--- config.mk ---
export PLATFORM = ihp-sg13g2
export DESIGN_NAME = sync_fifo_ctrl_flat
export DESIGN_NICKNAME = d
export VERILOG_FILES = /design/src/rtl/sync_fifo_pkg.sv /design/src/rtl/sync_fifo_ctrl_if.sv /design/src/rtl/dual_port_RAM.sv /design/src/rtl/sync_fifo_ctrl.sv /design/src/flat_wrapper.sv
export SDC_FILE = /design/constraint.sdc
export NUM_CORES = 2
export LEC_CHECK = 0
export BUFFER_PORTS_ARGS = -buffer_cell sg13g2_buf_4
export CAP_MARGIN = 20
export CORE_ASPECT_RATIO = 0.5
export CORE_MARGIN = 20
export CORE_UTILIZATION = 55
export DETAILED_ROUTE_END_ITERATION = 7
export PLACE_DENSITY = 0.7
export SLEW_MARGIN = 10
export SYNTH_ARGS = -nofsm -noshare
export SYNTH_HDL_FRONTEND = slang
export SYNTH_SLANG_ARGS = --single-unit
--- constraint.sdc ---
create_clock -name clk -period 1.65 [get_ports clk]
set_input_delay 0.165 -clock clk [delete_from_list [all_inputs] [get_ports clk]]
set_output_delay 0.165 -clock clk [all_outputs]
set_load 0.01 [all_outputs]
--- src/rtl/sync_fifo_pkg.sv ---
// sync_fifo_pkg: shared widths and constants for the synchronous FIFO controller.
// ptr_t / cnt_t describe the default 256-entry configuration; the width
// functions give the same widths for any power-of-two depth.
package sync_fifo_pkg;

  // Registered RAM read latency; the output skid buffer holds one word per
  // cycle of latency plus the word being presented.
  localparam int RD_LATENCY    = 1;
  localparam int SKID_DEPTH    = RD_LATENCY + 1;
  localparam int DEFAULT_DEPTH = 256;

  typedef logic [$clog2(DEFAULT_DEPTH)-1:0] ptr_t;
  typedef logic [$clog2(DEFAULT_DEPTH):0]   cnt_t;

  // Pointer width for a given depth (addresses modulo depth).
  function automatic int ptr_bits(input int depth);
    return $clog2(depth);
  endfunction

  // Occupancy width: one extra bit so a full FIFO is representable.
  function automatic int cnt_bits(input int depth);
    return $clog2(depth) + 1;
  endfunction

endpackage

--- src/rtl/sync_fifo_ctrl_if.sv ---
// sync_fifo_ctrl_if: producer/consumer stream bundle of the synchronous FIFO.
// The count signal exists only when SYNC_FIFO_COUNT_EN is defined.
interface sync_fifo_ctrl_if
  import sync_fifo_pkg::*;
#(
  parameter int DATA_WIDTH = 8,
  parameter int FIFO_DEPTH = 256
);

  logic [DATA_WIDTH-1:0] in_data;
  logic                  in_valid;
  logic                  in_ready;
  logic [DATA_WIDTH-1:0] out_data;
  logic                  out_valid;
  logic                  out_ready;
  logic                  full;
  logic                  empty;
`ifdef SYNC_FIFO_COUNT_EN
  logic [cnt_bits(FIFO_DEPTH)-1:0] count;
`endif

  // Producer/consumer view (drives payload and handshakes into the FIFO).
  modport master (
    output in_data, in_valid, out_ready,
`ifdef SYNC_FIFO_COUNT_EN
    input  count,
`endif
    input  in_ready, out_data, out_valid, full, empty
  );

  // FIFO view.
  modport slave (
    input  in_data, in_valid, out_ready,
`ifdef SYNC_FIFO_COUNT_EN
    output count,
`endif
    output in_ready, out_data, out_valid, full, empty
  );

endinterface

--- src/rtl/dual_port_RAM.sv ---
// dual_port_RAM: two-port RAM, writes on either port, registered read on port 1.
// Contents are not reset.
module dual_port_RAM #(
  parameter int DATA_WIDTH = 8,
  parameter int DEPTH      = 256
) (
  input  logic                     clk,
  input  logic [$clog2(DEPTH)-1:0] addr0,
  input  logic [DATA_WIDTH-1:0]    din0,
  input  logic                     wr_en0,
  input  logic [$clog2(DEPTH)-1:0] addr1,
  input  logic [DATA_WIDTH-1:0]    din1,
  input  logic                     wr_en1,
  output logic [DATA_WIDTH-1:0]    dout1
);

  logic [DATA_WIDTH-1:0] mem [DEPTH];

  // Array writes from both ports and one-cycle registered read on port 1.
  always_ff @(posedge clk) begin
    if (wr_en0) begin
      mem[addr0] <= din0;
    end
    if (wr_en1) begin
      mem[addr1] <= din1;
    end
    dout1 <= mem[addr1];
  end

endmodule

--- src/rtl/sync_fifo_ctrl.sv ---
// sync_fifo_ctrl: synchronous FIFO around dual_port_RAM with first-word-fall-through
// output through a 2-entry skid buffer. Port 0 writes, port 1 reads.
// Optional macro SYNC_FIFO_COUNT_EN exposes the registered occupancy on bus.count.
module sync_fifo_ctrl
  import sync_fifo_pkg::*;
#(
  parameter int DATA_WIDTH = 8,
  parameter int FIFO_DEPTH = 256
) (
  input logic             clk,
  input logic             rst,
  sync_fifo_ctrl_if.slave bus
);

  localparam int            PW      = ptr_bits(FIFO_DEPTH);
  localparam int            CW      = cnt_bits(FIFO_DEPTH);
  localparam logic [CW-1:0] DEPTH_C = CW'(FIFO_DEPTH);
  localparam logic [CW-1:0] ONE_C   = CW'(1);
  localparam logic [CW-1:0] ZERO_C  = CW'(0);
  localparam logic [PW-1:0] PONE_C  = PW'(1);
  localparam logic [2:0]    SKID_C  = 3'(SKID_DEPTH);

  logic [PW-1:0]         wr_ptr, rd_ptr;
  logic [CW-1:0]         occ, occ_next;
  logic [CW-1:0]         ram_cnt, ram_cnt_next;
  logic                  accept_en, full_flag, empty_flag;
  logic                  in_flight;
  logic                  head_valid, head_valid_next, spare_valid, spare_valid_next;
  logic [DATA_WIDTH-1:0] head_data, head_data_next, spare_data, spare_data_next;
  logic [DATA_WIDTH-1:0] ram_rdata;
  logic                  push, pop, issue;
  logic [2:0]            stage_used, stage_limit;

  assign push = bus.in_valid & accept_en;
  assign pop  = head_valid & bus.out_ready;

  // A read may be issued only if its word will find a free skid slot; a pop
  // this cycle frees one, which keeps the stream bubble-free.
  assign stage_used  = {2'b00, head_valid} + {2'b00, spare_valid} + {2'b00, in_flight};
  assign stage_limit = SKID_C + {2'b00, pop};
  assign issue       = (ram_cnt != ZERO_C) && (stage_used < stage_limit);

  dual_port_RAM #(DATA_WIDTH, FIFO_DEPTH) ram (
    .clk    (clk),
    .addr0  (wr_ptr),
    .din0   (bus.in_data),
    .wr_en0 (push),
    .addr1  (rd_ptr),
    .din1   ({DATA_WIDTH{1'b0}}),
    .wr_en1 (1'b0),
    .dout1  (ram_rdata)
  );

  // Occupancy and committed-unread RAM entry bookkeeping.
  always_comb begin
    occ_next     = occ;
    ram_cnt_next = ram_cnt;
    if (push && !pop) begin
      occ_next = occ + ONE_C;
    end else if (!push && pop) begin
      occ_next = occ - ONE_C;
    end else begin
      occ_next = occ;
    end
    if (push && !issue) begin
      ram_cnt_next = ram_cnt + ONE_C;
    end else if (!push && issue) begin
      ram_cnt_next = ram_cnt - ONE_C;
    end else begin
      ram_cnt_next = ram_cnt;
    end
  end

  // Skid buffer: a pop promotes the spare, then returning RAM data fills the
  // first free slot (head before spare).
  always_comb begin
    head_valid_next  = head_valid;
    head_data_next   = head_data;
    spare_valid_next = spare_valid;
    spare_data_next  = spare_data;
    if (pop) begin
      head_valid_next  = spare_valid;
      spare_valid_next = 1'b0;
      if (spare_valid) begin
        head_data_next = spare_data;
      end else begin
        head_data_next = head_data;
      end
    end else begin
      head_valid_next  = head_valid;
      spare_valid_next = spare_valid;
    end
    if (in_flight) begin
      if (!head_valid_next) begin
        head_valid_next = 1'b1;
        head_data_next  = ram_rdata;
      end else begin
        spare_valid_next = 1'b1;
        spare_data_next  = ram_rdata;
      end
    end else begin
      spare_data_next = spare_data;
    end
  end

  // State registers; reset drops all contents and ignores any read in flight.
  always_ff @(posedge clk) begin
    if (rst) begin
      wr_ptr      <= {PW{1'b0}};
      rd_ptr      <= {PW{1'b0}};
      occ         <= ZERO_C;
      ram_cnt     <= ZERO_C;
      accept_en   <= 1'b1;
      full_flag   <= 1'b0;
      empty_flag  <= 1'b1;
      in_flight   <= 1'b0;
      head_valid  <= 1'b0;
      head_data   <= {DATA_WIDTH{1'b0}};
      spare_valid <= 1'b0;
      spare_data  <= {DATA_WIDTH{1'b0}};
    end else begin
      if (push) begin
        wr_ptr <= wr_ptr + PONE_C;
      end
      if (issue) begin
        rd_ptr <= rd_ptr + PONE_C;
      end
      occ         <= occ_next;
      ram_cnt     <= ram_cnt_next;
      accept_en   <= (occ_next != DEPTH_C);
      full_flag   <= (occ_next == DEPTH_C);
      empty_flag  <= (occ_next == ZERO_C);
      in_flight   <= issue;
      head_valid  <= head_valid_next;
      head_data   <= head_data_next;
      spare_valid <= spare_valid_next;
      spare_data  <= spare_data_next;
    end
  end

  assign bus.in_ready  = accept_en;
  assign bus.out_valid = head_valid;
  assign bus.out_data  = head_data;
  assign bus.full      = full_flag;
  assign bus.empty     = empty_flag;
`ifdef SYNC_FIFO_COUNT_EN
  assign bus.count     = occ;
`endif

endmodule

--- src/flat_wrapper.sv ---
// flat-port wrapper written by rule: the top's interface ports become plain ports
module sync_fifo_ctrl_flat import sync_fifo_pkg::*;
#(
  parameter int DATA_WIDTH = 8,
  parameter int FIFO_DEPTH = 256
)
  (clk, rst, bus_in_data, bus_in_valid, bus_out_ready, bus_in_ready, bus_out_data, bus_out_valid, bus_full, bus_empty);
  sync_fifo_ctrl_if #(.DATA_WIDTH(DATA_WIDTH), .FIFO_DEPTH(FIFO_DEPTH)) bus_i ();
  input logic clk;
  input logic rst;
  input wire logic [$bits(bus_i.in_data)-1:0] bus_in_data;
  input wire logic [$bits(bus_i.in_valid)-1:0] bus_in_valid;
  input wire logic [$bits(bus_i.out_ready)-1:0] bus_out_ready;
  output wire logic [$bits(bus_i.in_ready)-1:0] bus_in_ready;
  output wire logic [$bits(bus_i.out_data)-1:0] bus_out_data;
  output wire logic [$bits(bus_i.out_valid)-1:0] bus_out_valid;
  output wire logic [$bits(bus_i.full)-1:0] bus_full;
  output wire logic [$bits(bus_i.empty)-1:0] bus_empty;
  assign bus_i.in_data = bus_in_data;
  assign bus_i.in_valid = bus_in_valid;
  assign bus_i.out_ready = bus_out_ready;
  assign bus_in_ready = bus_i.in_ready;
  assign bus_out_data = bus_i.out_data;
  assign bus_out_valid = bus_i.out_valid;
  assign bus_full = bus_i.full;
  assign bus_empty = bus_i.empty;
  sync_fifo_ctrl #(.DATA_WIDTH(DATA_WIDTH), .FIFO_DEPTH(FIFO_DEPTH)) u_core (.clk(clk), .rst(rst), .bus(bus_i));
endmodule
==> qor.csv <==
stage;metric;value;unit
cells_and_area;nets;9711;
route;1st-pass router iterations;5;
global_route;initial antenna violation count;1;
setup_path;slowest stage delay, CP;310;ps
setup_path;crit path DAT;2390;ps
setup_path;highest fanout seen on the critical path;5;
timing;Final Hold Viols;0;
global_route;grt ovf;0;
logic_synthesis;Yosys reg bits;2112;
logic_synthesis;register area share after synthesis;0.574;
timing;fin worst setup slack;-432;ps
route;Iter 0 DRT Violations;3134;
timing;RSZ-0062 raised after global routing;yes;
power_and_ir_drop;Total Power;144;mW
place;Final HPWL DP;313000;um
power_and_ir_drop;Comb pwr share;0.153;
cells_and_area;commonest non-fill, non-tap cell in the layout;tiehi;
die;Die H;445;um
route;Residual DRC;0;
timing;fin crit share;1.26;
die;Row Count;106;
setup_path;Most Frequent Cell on Critical Path;buf_2;
timing;fmax;480;MHz
place;dpl cells;9294;
cells_and_area;share of cells above drive strength 1;0.132;
timing;Final Skew;24.6;ps
timing;Slew headroom;0.810;
route;Routed WL;412000;um
clocking;Clock H-tree levels;6;
die;DIE AREA;0.378;mm^2
clocking;Root Driver;buf_16;
cells_and_area;Layout Cells excl Fill;9754;
setup_path;CP required;1960;ps
global_route;number of global-route vias before repair;65100;
route;vias post-DR;59900;
power_and_ir_drop;Sw Pwr;25.2;mW
timing;Final Slew Violations;0;
die;tap cells;0;
power_and_ir_drop;leakage;8070;nW
setup_path;nature of the critical path endpoint;flop;
route;Via density;6.14;
die;I/O Pins;24;
global_route;GRT Overall Usage;0.136;
power_and_ir_drop;Peak VDD IR;15.4;mV
flow_run;Max-cap violations;0;
power_and_ir_drop;Int Power;119;mW
logic_synthesis;Netlist cell types;38;
hold_path;Hold Crit Class;primary input to flop;
global_route;first-pass GRT wire length;576000;um
setup_path;crit path cell chain;buf_8, buf_1, buf_2, mux4_1, o21ai_1, a221oi_1, buf_2, a221oi_1, buf_2, a22oi_1;
logic_synthesis;Mapped Cells;6588;
cells_and_area;most frequent cells in the layout;tiehi, dfrbpq_1, mux2_1;
setup_path;CP max-delay cell;mux4_1;
clocking;CTS tree;built;
timing;Final Setup Violations;8;
logic_synthesis;ys flop type;dfrbpq_1;
clocking;worst skew pair latency;440;ps
cells_and_area;Layout Area Growth over Synthesis;25.0;%
cells_and_area;fill count;12900;
outcome;status;complete, but fails checks;
die;core area;0.324;mm^2
clocking;Num CTS Buffers;337;
timing;actual slew at the worst max-slew pin;476;ps
logic_synthesis;Synthesis Warnings;1;
timing;fin crit period;2080;ps
clocking;Clk pin slew, worst setup/hold paths;30;ps
timing;max-fanout violation count;1;
setup_path;CP Class;flop to flop;
die;initial core utilization;0.556;
die;Die X;850;um
place;Port Buf Inserts;23;
clocking;Sink Count;2112;
logic_synthesis;Post-Syn Area;0.180;mm^2
global_route;largest net degree at the start of global routing;9;
place;GP Congestion;0.524;
power_and_ir_drop;Reg power frac;0.491;
route;drt wl/cell;42.3;um
power_and_ir_drop;Clk pwr share;0.356;
power_and_ir_drop;Sw Ratio;0.174;
route;Post-DRT Antenna Nets;0;
power_and_ir_drop;P per Cell Area;641;mW/mm^2
setup_path;critical path launch point type;flop;
logic_synthesis;Mean Syn Cell Area;27.4;um^2
outcome;failing checks;max-fanout violations, negative setup slack;
clocking;clk buf depth;4;
[flip-flops by register name, indices dropped and copies added (netlist names), 8 cells and up]
| name | count |
|---|---|
| u_core.ram.dout1 | 8 |
| u_core.ram_cnt | 9 |
| u_core.ram.mem | 2048 |
| u_core.bus.out_data | 8 |
| u_core.occ | 9 |
| u_core.rd_ptr | 8 |
| u_core.spare_data | 8 |
| u_core.wr_ptr | 8 |
[layer usage]
layer / wire length, um / vias up / GRT usage
Metal2: 188000 / 28300 / 0.279
Metal5: 4000 / - / 0.00424
Metal3: 212000 / 1052 / 0.259
Metal4: 7940 / 91 / 0.00231
Metal1: - / 30500 / -
[critical path: cells and delay by family, from the launching register on]
family,cells,cell delay [ps]
muxes,1,310
buffers and inverters,5,700
AOI/OAI and AO/OA,4,700
DFF,1,230
[cell type report]
cell class	count	area, um^2	share of cell area
repair buffers	1476	19400	0.0862
diodes	1	5.44	0.0000242
flip-flops and latches	2112	103000	0.459
multi-input cells	3645	69200	0.307
clock buffers	393	17800	0.0791
inverters	15	83.5	0.000370
tie cells	2112	15300	0.0680
[through the flow]
| step | worst slack, ps | util | hold slack, ps | area (um^2) | setup TNS, ps |
|---|---|---|---|---|---|
| after floorplan | 112 | - | 294 | 196000 | 0 |
| after global placement | -896 | 0.631 | 292 | 205000 | -4760 |
| after detailed placement | -876 | 0.631 | 294 | 205000 | -4600 |
| after CTS | -428 | 0.691 | 1.35 | 224000 | -3150 |
| after global routing | -503 | 0.695 | 20.8 | 225000 | -3760 |
| final | -432 | 0.695 | 148 | 225000 | -2780 |
[cells by family (layout without fill, tap and decap cells)]
kind of cell,after synthesis,after routing,share of synthesized area
muxes,2693,2693,0.336
buffers and inverters,830,1884,0.0432
other,1,2113,0.0000403
and+or+nand+nor,705,705,0.0322
DFF,2112,2112,0.574
AOI/OAI and AO/OA,211,211,0.0120
xor gates and xnor gates,36,36,0.00290
[cells in the mapped netlist (all sizes together) (22+ instances only)]
library cell	number	share of area
nand2b	75	0.0038
mux4	582	0.12
mux2	2111	0.21
xnor2	22	0.0018
and2	43	0.0022
o21ai	86	0.0043
a21oi	43	0.0022
nand3	64	0.0032
buf	815	0.043
nand2	176	0.0071
nor2	250	0.010
a221oi	26	0.0021
a22oi	48	0.0029
dfrbpq	2112	0.57
nor2b	25	0.0013
[repair_timing]
item,in CTS,in global routing
resized for setup,99,163
pin swaps,33,40
endpoints found under the hold margin,39,0
endpoints found under the setup margin,147,495
hold buffers,8,0
setup buffers,33,31
[power by group through the flow]
stage	Clock (mW)	Combinational (mW)	Sequential, mW
after floorplan	0	15.1	71.0
after global routing	53.1	22.8	70.8
after global placement	0	20.1	71.3
final	51.4	22.1	70.8
after detailed placement	0	20.2	71.4
after CTS	51.2	21.1	70.8
[path summary, 6_finish.rpt]
path,cells past startpoint,slack (ps),from,to
max,10,-430,u_core.rd_ptr[0],u_core.ram.dout1[6]
min,3,150,bus_in_data[6],u_core.ram.mem[85][6]
max reg2reg,10,-430,u_core.rd_ptr[0],u_core.ram.dout1[6]
min reg2reg,2,300,u_core.bus.out_data[7],u_core.bus.out_data[7]
No activity file was read; power rests on OpenSTA's default activity.
